==> config.mk <==
export PLATFORM = ihp-sg13g2
export DESIGN_NAME = cond_unit_flat
export DESIGN_NICKNAME = d
export VERILOG_FILES = /design/src/rtl/cond_unit_pkg.sv /design/src/rtl/cond_unit_if.sv /design/src/rtl/cond_unit_cond_check.sv /design/src/rtl/cond_unit.sv /design/src/flat_wrapper.sv
export SDC_FILE = /design/constraint.sdc
export NUM_CORES = 1
export LEC_CHECK = 0
export BUFFER_PORTS_ARGS = -buffer_cell sg13g2_buf_2
export CORE_AREA = 35 35 98 101
export DETAILED_ROUTE_END_ITERATION = 7
export DIE_AREA = 0 0 133 136
export PLACE_DENSITY = 0.45
export SETUP_SLACK_MARGIN = 0.15
export SLEW_MARGIN = 10
export SYNTH_ARGS = -nofsm -noshare
export SYNTH_HDL_FRONTEND = slang
export SYNTH_SLANG_ARGS = --single-unit
==> constraint.sdc <==
create_clock -name CLK -period 1.85 [get_ports CLK]
set_clock_uncertainty 0.05 [all_clocks]
set_input_delay 0.2775 -clock CLK [delete_from_list [all_inputs] [get_ports CLK]]
set_output_delay 0.2775 -clock CLK [all_outputs]
set_load 0.1 [all_outputs]
==> src/rtl/cond_unit_pkg.sv <==
// cond_unit_pkg: shared ARM condition codes, ALU opcodes, flag indices and opcode class helper
package cond_unit_pkg;

  localparam logic [3:0] COND_EQ = 4'd0;
  localparam logic [3:0] COND_NE = 4'd1;
  localparam logic [3:0] COND_CS = 4'd2;
  localparam logic [3:0] COND_CC = 4'd3;
  localparam logic [3:0] COND_MI = 4'd4;
  localparam logic [3:0] COND_PL = 4'd5;
  localparam logic [3:0] COND_VS = 4'd6;
  localparam logic [3:0] COND_VC = 4'd7;
  localparam logic [3:0] COND_HI = 4'd8;
  localparam logic [3:0] COND_LS = 4'd9;
  localparam logic [3:0] COND_GE = 4'd10;
  localparam logic [3:0] COND_LT = 4'd11;
  localparam logic [3:0] COND_GT = 4'd12;
  localparam logic [3:0] COND_LE = 4'd13;
  localparam logic [3:0] COND_AL = 4'd14;
  localparam logic [3:0] COND_NV = 4'd15;

  localparam logic [3:0] OP_AND = 4'd0;
  localparam logic [3:0] OP_EOR = 4'd1;
  localparam logic [3:0] OP_SUB = 4'd2;
  localparam logic [3:0] OP_RSB = 4'd3;
  localparam logic [3:0] OP_ADD = 4'd4;
  localparam logic [3:0] OP_ADC = 4'd5;
  localparam logic [3:0] OP_SBC = 4'd6;
  localparam logic [3:0] OP_RSC = 4'd7;
  localparam logic [3:0] OP_TST = 4'd8;
  localparam logic [3:0] OP_TEQ = 4'd9;
  localparam logic [3:0] OP_CMP = 4'd10;
  localparam logic [3:0] OP_CMN = 4'd11;
  localparam logic [3:0] OP_ORR = 4'd12;
  localparam logic [3:0] OP_MOV = 4'd13;
  localparam logic [3:0] OP_BIC = 4'd14;
  localparam logic [3:0] OP_MVN = 4'd15;

  localparam int FLAG_N = 3;
  localparam int FLAG_Z = 2;
  localparam int FLAG_C = 1;
  localparam int FLAG_V = 0;

  // Arithmetic opcodes take C and V from the adder; the rest are logical
  function automatic logic is_arith(input logic [3:0] op);
    return op inside {OP_SUB, OP_RSB, OP_ADD, OP_ADC, OP_SBC, OP_RSC, OP_CMP, OP_CMN};
  endfunction

endpackage

==> src/rtl/cond_unit_if.sv <==
// cond_unit_if: decoder/ALU-side signal bundle for cond_unit (perf counters under COND_PERF_CNT_EN)
interface cond_unit_if
`ifdef COND_PERF_CNT_EN
  #(parameter int CNT_W = 32)
`endif
  ;
  logic       En;
  logic [3:0] Cond;
  logic       DPOp;
  logic [3:0] ALUOpCode;
  logic       SBit;
  logic       NFlagIn;
  logic       ZFlagIn;
  logic       CFlagIn;
  logic       VFlagIn;
  logic       ShifterCarry;
  logic       RegWriteReq;
  logic       MemWriteReq;
  logic       PCSrcReq;
  logic       RegWrite;
  logic       MemWrite;
  logic       PCSrc;
  logic       CondEx;
  logic [3:0] Flags;
  logic       CarryIn;
`ifdef COND_PERF_CNT_EN
  logic             CntClr;
  logic [CNT_W-1:0] ExecCount;
  logic [CNT_W-1:0] SkipCount;
`endif

  modport slave (
    input  En, Cond, DPOp, ALUOpCode, SBit, NFlagIn, ZFlagIn, CFlagIn, VFlagIn,
           ShifterCarry, RegWriteReq, MemWriteReq, PCSrcReq,
`ifdef COND_PERF_CNT_EN
    input  CntClr,
    output ExecCount, SkipCount,
`endif
    output RegWrite, MemWrite, PCSrc, CondEx, Flags, CarryIn
  );

  modport master (
    output En, Cond, DPOp, ALUOpCode, SBit, NFlagIn, ZFlagIn, CFlagIn, VFlagIn,
           ShifterCarry, RegWriteReq, MemWriteReq, PCSrcReq,
`ifdef COND_PERF_CNT_EN
    output CntClr,
    input  ExecCount, SkipCount,
`endif
    input  RegWrite, MemWrite, PCSrc, CondEx, Flags, CarryIn
  );

endinterface

==> src/rtl/cond_unit_cond_check.sv <==
// cond_check: evaluates a 4-bit ARM condition field against {N,Z,C,V}
module cond_check
  import cond_unit_pkg::*;
(
  input  logic [3:0] cond,
  input  logic [3:0] flags,
  output logic       cond_ex
);
  logic n, z, c, v;
  assign n = flags[FLAG_N];
  assign z = flags[FLAG_Z];
  assign c = flags[FLAG_C];
  assign v = flags[FLAG_V];
  // pass/fail per condition; AL and the unconditional space both pass
  always_comb begin
    case (cond)
      COND_EQ: cond_ex = z;
      COND_NE: cond_ex = !z;
      COND_CS: cond_ex = c;
      COND_CC: cond_ex = !c;
      COND_MI: cond_ex = n;
      COND_PL: cond_ex = !n;
      COND_VS: cond_ex = v;
      COND_VC: cond_ex = !v;
      COND_HI: cond_ex = c & !z;
      COND_LS: cond_ex = !c | z;
      COND_GE: cond_ex = n == v;
      COND_LT: cond_ex = n != v;
      COND_GT: cond_ex = !z & (n == v);
      COND_LE: cond_ex = z | (n != v);
      default: cond_ex = 1'b1;
    endcase
  end
endmodule

==> src/rtl/cond_unit.sv <==
// cond_unit: NZCV flag register, condition evaluation and request gating
// (COND_PERF_CNT_EN adds executed/skipped instruction counters)
module cond_unit
  import cond_unit_pkg::*;
#(
  parameter logic [3:0] FLAG_RESET = 4'b0000
`ifdef COND_PERF_CNT_EN
  , parameter int CNT_W = 32
`endif
) (
  input  logic        CLK,
  input  logic        nRESET,
  cond_unit_if.slave  bus
);
  logic [3:0] flags_q, flags_d;
  logic       cond_ex;
  logic       flag_write;

  cond_check u_check (
    .cond    (bus.Cond),
    .flags   (flags_q),
    .cond_ex (cond_ex)
  );

  assign flag_write = bus.En & bus.DPOp & bus.SBit & cond_ex;

  // next flags: arithmetic takes all four from the ALU, logical takes C from the shifter and keeps V
  always_comb begin
    flags_d = !flag_write ? flags_q :
              is_arith(bus.ALUOpCode) ? {bus.NFlagIn, bus.ZFlagIn, bus.CFlagIn, bus.VFlagIn} :
              {bus.NFlagIn, bus.ZFlagIn, bus.ShifterCarry, flags_q[FLAG_V]};
  end

  // flag register with asynchronous clear
  always_ff @(posedge CLK or negedge nRESET) begin
    if (!nRESET) flags_q <= FLAG_RESET;
    else         flags_q <= flags_d;
  end

  assign bus.CondEx   = cond_ex;
  assign bus.RegWrite = bus.RegWriteReq & cond_ex;
  assign bus.MemWrite = bus.MemWriteReq & cond_ex;
  assign bus.PCSrc    = bus.PCSrcReq & cond_ex;
  assign bus.Flags    = flags_q;
  assign bus.CarryIn  = flags_q[FLAG_C];

`ifdef COND_PERF_CNT_EN
  logic [CNT_W-1:0] exec_q, exec_d, skip_q, skip_d;

  // saturating counters; clear wins over increment
  always_comb begin
    exec_d = bus.CntClr ? '0 : (bus.En & cond_ex & ~&exec_q) ? exec_q + 1'b1 : exec_q;
    skip_d = bus.CntClr ? '0 : (bus.En & !cond_ex & ~&skip_q) ? skip_q + 1'b1 : skip_q;
  end

  // counter registers with asynchronous clear
  always_ff @(posedge CLK or negedge nRESET) begin
    if (!nRESET) begin
      exec_q <= '0;
      skip_q <= '0;
    end else begin
      exec_q <= exec_d;
      skip_q <= skip_d;
    end
  end

  assign bus.ExecCount = exec_q;
  assign bus.SkipCount = skip_q;
`endif

endmodule

==> src/flat_wrapper.sv <==
// flat-port wrapper written by rule: the top's interface ports become plain ports
module cond_unit_flat import cond_unit_pkg::*;
#(
  parameter logic [3:0] FLAG_RESET = 4'b0000

)
  (CLK, nRESET, bus_En, bus_Cond, bus_DPOp, bus_ALUOpCode, bus_SBit, bus_NFlagIn, bus_ZFlagIn, bus_CFlagIn, bus_VFlagIn, bus_ShifterCarry, bus_RegWriteReq, bus_MemWriteReq, bus_PCSrcReq, bus_RegWrite, bus_MemWrite, bus_PCSrc, bus_CondEx, bus_Flags, bus_CarryIn);
  cond_unit_if bus_i ();
  input  logic CLK;
  input  logic nRESET;
  input wire logic [$bits(bus_i.En)-1:0] bus_En;
  input wire logic [$bits(bus_i.Cond)-1:0] bus_Cond;
  input wire logic [$bits(bus_i.DPOp)-1:0] bus_DPOp;
  input wire logic [$bits(bus_i.ALUOpCode)-1:0] bus_ALUOpCode;
  input wire logic [$bits(bus_i.SBit)-1:0] bus_SBit;
  input wire logic [$bits(bus_i.NFlagIn)-1:0] bus_NFlagIn;
  input wire logic [$bits(bus_i.ZFlagIn)-1:0] bus_ZFlagIn;
  input wire logic [$bits(bus_i.CFlagIn)-1:0] bus_CFlagIn;
  input wire logic [$bits(bus_i.VFlagIn)-1:0] bus_VFlagIn;
  input wire logic [$bits(bus_i.ShifterCarry)-1:0] bus_ShifterCarry;
  input wire logic [$bits(bus_i.RegWriteReq)-1:0] bus_RegWriteReq;
  input wire logic [$bits(bus_i.MemWriteReq)-1:0] bus_MemWriteReq;
  input wire logic [$bits(bus_i.PCSrcReq)-1:0] bus_PCSrcReq;
  output wire logic [$bits(bus_i.RegWrite)-1:0] bus_RegWrite;
  output wire logic [$bits(bus_i.MemWrite)-1:0] bus_MemWrite;
  output wire logic [$bits(bus_i.PCSrc)-1:0] bus_PCSrc;
  output wire logic [$bits(bus_i.CondEx)-1:0] bus_CondEx;
  output wire logic [$bits(bus_i.Flags)-1:0] bus_Flags;
  output wire logic [$bits(bus_i.CarryIn)-1:0] bus_CarryIn;
  assign bus_i.En = bus_En;
  assign bus_i.Cond = bus_Cond;
  assign bus_i.DPOp = bus_DPOp;
  assign bus_i.ALUOpCode = bus_ALUOpCode;
  assign bus_i.SBit = bus_SBit;
  assign bus_i.NFlagIn = bus_NFlagIn;
  assign bus_i.ZFlagIn = bus_ZFlagIn;
  assign bus_i.CFlagIn = bus_CFlagIn;
  assign bus_i.VFlagIn = bus_VFlagIn;
  assign bus_i.ShifterCarry = bus_ShifterCarry;
  assign bus_i.RegWriteReq = bus_RegWriteReq;
  assign bus_i.MemWriteReq = bus_MemWriteReq;
  assign bus_i.PCSrcReq = bus_PCSrcReq;
  assign bus_RegWrite = bus_i.RegWrite;
  assign bus_MemWrite = bus_i.MemWrite;
  assign bus_PCSrc = bus_i.PCSrc;
  assign bus_CondEx = bus_i.CondEx;
  assign bus_Flags = bus_i.Flags;
  assign bus_CarryIn = bus_i.CarryIn;
  cond_unit #(.FLAG_RESET(FLAG_RESET)) u_core (.CLK(CLK), .nRESET(nRESET), .bus(bus_i));
endmodule
After elaboration in Yosys (flattened, before gate mapping)
Index checks and enable logic that the tools add are counted.
{ "word_totals": {"memories": 0, "ramBits": 0, "rom_bits": 0, "latchBits": 0, "regBits": 4} }
{ "op_classes": {"n_eq_ne": 23, "mux": 2, "n_reduce_logical": 7, "div": 0, "n_bitwise": 10, "mul": 0, "n_shift": 0, "n_lt_le_gt_ge": 0, "add_sub_neg": 0} }
{ "ops": {"columns": ["op", "n"], "rows": [
  ["$eq 4x3->1 const B", 8],
  ["$eq 4x4->1 const B", 8],
  ["$eq 4x2->1 const B", 4],
  ["$pmux 1 s14", 1],
  ["$and 1x1->1", 8],
  ["$reduce_bool 8->1", 1],
  ["$eq 4x1->1 const B", 1],
  ["$logic_not 1->1", 4],
  ["$logic_not 4->1", 1],
  ["$mux 2", 1],
  ["$or 1x1->1", 2],
  ["$reduce_and 2->1", 1],
  ["$eq 1x1->1", 1],
  ["$ne 1x1->1", 1]
]} }

Logic depth before layout (Yosys ltp)
Gate-level depths: netlist of the first run.
{ "depth": {"word_depth": 5, "depth_mapped": 6} }

By module
Synthesis of the first run repeated with hierarchy kept, for this count alone.
{ "hier_totals": {"hier_cells": 41, "hier_area_um2": 658.6} }
{ "by_module_without_submodules": {"columns": ["mod", "cells_each", "area_per_inst_um2", "instances"], "rows": [
  ["cond_unit", 17, 373.8, 1],
  ["cond_check", 24, 284.9, 1]
]} }

Worst setup path before layout of the first run
OpenSTA, ideal clock, no wires.
{ "synth_timing": {"path_kind": "flip-flop to output port", "startpoint": "reg u_core.flags_q[3] (netlist: u_core.bus.Flags[3])", "endpoint": "out bus_MemWrite", "required_ns": 1.522, "setup_slack_ns": -0.195, "stages_incl_launch_ff": 6, "n_path_buf": 0, "arrival_time_ns": 1.717, "cell_sequence": "dfrbpq_1 -> xnor2_1 -> a221oi_1 -> or3_1 -> a221oi_1 -> nor2b_1"} }
{ "synth_via": {"elab_chain_cells": 4} }
{ "synth_rtl": {"columns": ["item", "line_no", "rtl"], "rows": [
  ["from (decl)", "cond_unit.sv:15", "logic [3:0] flags_q, flags_d;"],
  ["from (signal assigned)", "cond_unit.sv:37", "else flags_q <= flags_d;"],
  ["$ne 1x1->1 / $eq 1x1->1 (equally long branches)", null, null],
  ["$or 1x1->1 / $and 1x1->1 (equally long branches)", "cond_unit_cond_check.sv:30, cond_unit_cond_check.sv:29", null],
  ["$pmux 1 s14 *", "cond_unit_cond_check.sv:16", "case (cond)"],
  ["$and 1x1->1 *", "cond_unit.sv:42", "assign bus.MemWrite = bus.MemWriteReq & cond_ex;"],
  ["to (decl)", "flat_wrapper.sv:25", "output wire logic [$bits(bus_i.MemWrite)-1:0] bus_MemWrite;"]
]} }
Mark *: on every way between the ends. The rest lies on a longest branch, timed or not.

Final worst setup path of the first run
Ends and elaborated chain as after synthesis.

==> results.toml, run 1 <==
[outcome]
outcome = "finished clean"

[finish]
num-nets-final = 102
antenna_diode_count = 0
layoutNonFillerInstCount = 79
utilization_pct = 25.6
flow.area_growth_from_synthesis_pct = 45.1
drive_above_1_share_pct = 54.4
number_of_fillers_in_the_final_layout = 287
largest_register_ff_count = 4

[pwr]
power_per_cell_area_nw_per_um2 = 725
power.share.clock_pct = 7.5
p_switching_w = 0.000374
swShare_pct = 53.0
comb_power_share_pct = 61.3
vdd.ir_drop.worst_mv = 2.66
power.internal_w = 0.000331
leakagePower_nw = 179
power_frac_seq_pct = 31.2

[sta]
rsz_0062_raised_after_global_routing = "no"
final.min_clock_period_ns = 1.60
timing.final.crit_share_pct = 86.7
setup_total_negative_slack_ns = 0
final_setup_fails = 0
hold_slack_ns = 0.286
worst_slew_pin_tran_ns = 0.225
drv_fanout = 0
slew_viol_final = 0
maxSlewHeadroom_pct = 91.0
max_clock_freq_mhz = 624
number_of_endpoints_with_negative_hold_slack_in_the_final_report = 0
post-route-worst-setup-slack_ns = 0.247

[place]
gp_congestion = 0.541
pre_cts_slack_ns = 0.232
buffer_ports.inserted = 28
dp_cells = 76
dpl.hpwl_microns = 2160

[setup_path]
worst-r2r-cell-count = 7
required_ns = 1.52
end_kind = "output pin"
critical_path.slowest_cell = "sg13g2_dfrbpq_2"
wp_buf_inv = 2
worst-endpoint-arrival_ns = 1.28
crit_start_category = "register"
critical_path.max_stage_delay_ns = 0.23
critical_path_class = "reg2out"
worstSetupPathDepth = 7
critical_path_peak_fanout = 7
crit_path_cell_trace = "xnor2_1, a221oi_1, or3_1, a221oi_1, buf_2, nor2b_2, buf_2"
cp_top_family = "buffers and inverters"

[synth]
cell_area_after_technology_mapping_sq_um = 671
synthDominantAreaCellType = "sg13g2_dfrbpq_1"
ys_ff_latch = 4
synth_common_cells = "7 x sg13g2_nor2b_1, 6 x sg13g2_mux2_1"
post-synth-top-count-cell = "sg13g2_nor2b_1"
post_synth_main_area_contributors = "sg13g2_dfrbpq_1 29%, sg13g2_mux2_1 16%, sg13g2_nor2b_1 9.5%"
synth_top_area_share_pct = 29.2
post_synthesis_net_count = 69
netlist-cell-type-count = 19
postSynthCellCount = 48
postSynthAreaPerCell_sq_um = 14.0
dominantRegCellSynth = "sg13g2_dfrbpq_1"
post_synthesis_sequential_area_ratio_pct = 29.2
yosys_warnings = 1

[clocking]
htree_levels = 1
worst_skew_pair.late_latency_ns = 0.14
cts_inserted_buffers = 3
path_clk_slew_ns = 0.03
largest_buffer_count_on_any_clock_path = 2
number_of_hold_buffers_added_after_cts = 0
cts.root.buffer_cell = "sg13g2_buf_2"
post_cts.repair.setup_buffers = 0
tritoncts = "done"
cts_resized = 0
cts_num_sinks = 4

[hold_path]
min-delay-path-class = "in2reg"
worstHoldPathCells = 2

[run]
max_capacitance_violation_count = 0

[floorplanning]
ios = 30
die_y_microns = 136
fp.dieArea_sq_um = 18100
dieWidth_microns = 133
core_area_sq_um = 3800
placementRows = 16
tap_cell_instance_count = 0
start_util_pct = 17.7

[route]
routedWlPerCell_microns = 31.1
detail-route-antenna-nets = 0
via_count = 418
final_wl_microns = 2460
viasPerCell = 5.29
drcViolationCount = 0
drt-initial-drc-count = 8
drt_first_pass_iters = 4

[global_route]
grt_start_max_net_pins = 9
globalRouteOverflowTotal = 0
track_usage_pct = 1.78
grt_pass1_wl_microns = 3250
number_of_antenna_violations_at_the_first_check_in_global_routing = 0
first_global_vias = 471
[placed cells by master (no fill, tap or decap), types with 2 or more instances in the layout]
cell / instances
sg13g2_buf_2: 32
sg13g2_mux2_1: 6
sg13g2_nor2b_1: 4
sg13g2_nor2_1: 4
sg13g2_a21oi_1: 4
sg13g2_dfrbpq_2: 4
sg13g2_inv_1: 3
sg13g2_nor2b_2: 3
sg13g2_a22oi_1: 2
sg13g2_or3_1: 2
sg13g2_nor3_1: 2
sg13g2_xnor2_1: 2
sg13g2_nand2b_1: 2
sg13g2_a221oi_1: 2
[power groups by stage]
stage | clock [W] | combinational (W) | sequential [W]
detailed placement | 0 | 0.000434 | 0.000223
global route | 0.0000565 | 0.000451 | 0.000225
CTS | 0.0000533 | 0.000435 | 0.000221
finish | 0.0000529 | 0.000433 | 0.000220
floorplan | 0 | 0.000214 | 0.000339
global placement | 0 | 0.000433 | 0.000220
[cells by family (layout without fill, tap and decap cells)]
group	after synthesis	count (layout)	synth area share (%)
compound gates	9	9	14.3
xor+xnor	2	2	4.32
buf+inv	5	36	4.32
flops	4	4	29.2
mux	7	7	19.2
simple gates	21	21	28.7
[path summary, 6_finish.rpt]
path,from,to,slack [ns]
worst max register to register,u_core.bus.Flags[3],u_core.bus.Flags[1],0.56
min in group asynchronous,nRESET,u_core.bus.Flags[2],0.30
worst max-delay path,u_core.bus.Flags[3],bus_MemWrite,0.25
max in group asynchronous,nRESET,u_core.bus.Flags[0],1.43
worst min register to register,u_core.bus.Flags[1],u_core.bus.Flags[1],0.30
worst min-delay path,bus_ZFlagIn,u_core.bus.Flags[2],0.29
[worst reg2reg max path, stage delays in order, from the launching register on]
cell	delay, ns
sg13g2_dfrbpq_2	0.23
sg13g2_xnor2_1	0.14
sg13g2_a221oi_1	0.10
sg13g2_or3_1	0.14
sg13g2_a221oi_1	0.14
sg13g2_buf_2	0.16
sg13g2_nor2_2	0.08
sg13g2_mux2_1	0.13
[metal layers]
metal	global-route usage, %	wire (microns)
Metal2	3.52	1180
Metal3	3.56	1260
Metal4	0	13
Metal5	0	0
[through the flow]
step	power (W)	instance area, sq um
final	0.000706	974
after global routing	0.000732	974
after CTS	0.000709	973
after detailed placement	0.000657	945
after global placement	0.000652	945
after floorplan	0.000553	691
[area by class of cell]
type	instances	area [sq um]	share of cell area, %
multi-input cells	39	457	46.9
repair buffers	29	263	27.0
flip-flops and latches	4	203	20.9
clock buffers	3	27.2	2.79
inverters	4	23.6	2.42
No activity file was read; power rests on OpenSTA's default activity.
==> inputs of run 2 (changes only) <==
--- a/config.mk
+++ b/config.mk
@@ -9,7 +9,7 @@
 export CORE_AREA = 35 35 98 101
 export DETAILED_ROUTE_END_ITERATION = 7
 export DIE_AREA = 0 0 133 136
-export PLACE_DENSITY = 0.45
+export PLACE_DENSITY = 0.39
 export SETUP_SLACK_MARGIN = 0.15
 export SLEW_MARGIN = 10
 export SYNTH_ARGS = -nofsm -noshare
==> run 2 against run 1 <==
Clock-buffer cell count unchanged. Design area up 1.7%. Sequential power barely moved. Final cell count unchanged. Flip-flop and latch count unchanged. Total power fell by 0.16%. Global-route usage up 0.10 points. Die area unchanged. Register-to-register slack improved by 0.03 ns. Largest power group unchanged.
==> results.toml, run 2 (same netlist as run 1, synthesis figures left out) <==
[pwr]
vdd.ir_drop.worst_mv = 2.11
comb_power_share_pct = 61.5
power.internal_w = 0.000336
power.share.clock_pct = 7.6
p_switching_w = 0.000368
power_frac_seq_pct = 30.9
post-layout-total-power_w = 0.000705
swShare_pct = 52.2
leakagePower_nw = 179
power_per_cell_area_nw_per_um2 = 711

[setup_path]
r2r_path_end = "u_core.bus.Flags[3]"
regToRegSetupSlack_ns = 0.59
critical_path_peak_fanout = 7
critical_path_class = "reg2out"
worst-r2r-cell-count = 7
worst-endpoint-arrival_ns = 1.25
end_kind = "output pin"
required_ns = 1.52
crit_start_category = "register"
r2r_start = "u_core.bus.Flags[3]"

[global_route]
grt.metal4_usage_pct = 0
globalRouteOverflowTotal = 0
number_of_antenna_violations_at_the_first_check_in_global_routing = 0
grt_use_metal2_pct = 4.01
first_global_vias = 453
groute.layer.metal3.usage_pct = 3.54
busiest_layer_in_global_routing = "Metal2"
grt_start_max_net_pins = 9
grt_pass1_wl_microns = 3380
track_usage_pct = 1.88

[finish]
layout_common_cells = "29 x sg13g2_buf_2, 6 x sg13g2_mux2_1"
antenna_diode_count = 0
largest_register_ff_count = 4
num-nets-final = 102
layoutNonFillerInstCount = 79
flow.area_growth_from_synthesis_pct = 47.6
register_area_sq_um = 203
mostFrequentLayoutCell = "sg13g2_buf_2"
number_of_fillers_in_the_final_layout = 279
drive_above_1_share_pct = 54.4
multi_input_area_sq_um = 457

[clocking]
cts.root.buffer_cell = "sg13g2_buf_2"
path_clk_slew_ns = 0.03
worst_skew_pair.late_latency_ns = 0.14
cts_inserted_buffers = 3
htree_levels = 1
tritoncts = "done"
largest_buffer_count_on_any_clock_path = 2
cts_num_sinks = 4

[floorplanning]
dieWidth_microns = 133
ios = 30
placementRows = 16
start_util_pct = 17.7
tap_cell_instance_count = 0
die_y_microns = 136
fp.dieArea_sq_um = 18100
core_area_sq_um = 3800

[route]
drt_first_pass_iters = 2
drcViolationCount = 0
routedWlPerCell_microns = 30.7
via_count = 386
drt-initial-drc-count = 13
detail-route-antenna-nets = 0
viasPerCell = 4.89
final_wl_microns = 2430

[place]
dp_cells = 76
dpl.hpwl_microns = 2120
pre_cts_slack_ns = 0.220
gp_congestion = 0.500
buffer_ports.inserted = 28

[hold_path]
worstHoldPathCells = 2
min-delay-path-class = "in2reg"
hold_path.startpoint = "bus_VFlagIn"
timing.hold.worst_endpoint = "u_core.bus.Flags[0]"

[sta]
number_of_endpoints_with_negative_hold_slack_in_the_final_report = 0
slew_viol_final = 0
post-route-worst-setup-slack_ns = 0.273
hold_slack_ns = 0.281
final_setup_fails = 0
drv_fanout = 0
worst_slew_pin_tran_ns = 0.222
rsz_0062_raised_after_global_routing = "no"
final.min_clock_period_ns = 1.58
timing.final.crit_share_pct = 85.2
max_clock_freq_mhz = 634
setup_total_negative_slack_ns = 0
maxSlewHeadroom_pct = 91.1

[outcome]
outcome = "finished clean"

[run]
max_capacitance_violation_count = 0
-- run 2: cell count changes in the layout (fill, tap and decap cells not counted) --
| cell | change |
|---|---|
| sg13g2_buf_2 | -3 |
| sg13g2_buf_4 | +3 |
-- run 2: power by group through the flow --
stage                     Clock [W]  Combinational, W  Sequential (W)
after floorplan                   0          0.000214        0.000339
after global placement            0          0.000432        0.000222
after detailed placement          0          0.000433        0.000223
after CTS                 0.0000551          0.000434        0.000223
after global routing      0.0000617          0.000456        0.000227
final                     0.0000535          0.000434        0.000218
-- run 2: layer usage --
| layer | share of wire [%] | wire length, microns |
|---|---|---|
| Metal5 | 0 | 0 |
| Metal4 | 0 | 0 |
| Metal3 | 46 | 1130 |
| Metal2 | 54 | 1300 |
-- run 2: timing repair --
action,in CTS,in global routing
setup buffers,0,0
resized for setup,0,4
hold buffers,0,0
endpoints found under the setup margin,0,4
-- run 2: area by class of cell --
type                            instances  area share [%]
Timing Repair Buffer                   29            28.2
Sequential cell                         4            20.5
Multi-Input combinational cell         39            46.2
Clock buffer                            3            2.75
Inverter                                4            2.38
-- run 2: worst max-delay path by stage --
stage | from | end | slack (ns)
after detailed placement | bus_Cond[1] | bus_PCSrc | 0.22
final | u_core.bus.Flags[3] | bus_CondEx | 0.27
after global placement | bus_Cond[1] | bus_MemWrite | 0.25
after CTS | u_core.bus.Flags[3] | bus_PCSrc | 0.18
after global routing | u_core.bus.Flags[3] | bus_CondEx | 0.16
after floorplan | u_core.bus.Flags[3] | bus_MemWrite | 0.07
-- run 2: through the flow --
stage,util (%),area (sq um)
detailed placement,24.9,945
finish,26.0,991
CTS,25.6,973
global route,26.0,991
floorplan,-,691
global placement,24.9,945
-- run 2: critical path, stage by stage, from the launching register on --
cell	delay, ns
sg13g2_dfrbpq_2	0.23
sg13g2_xnor2_1	0.14
sg13g2_a221oi_1	0.09
sg13g2_or3_1	0.14
sg13g2_a221oi_1	0.13
sg13g2_buf_2	0.16
sg13g2_inv_2	0.04
sg13g2_buf_2	0.19
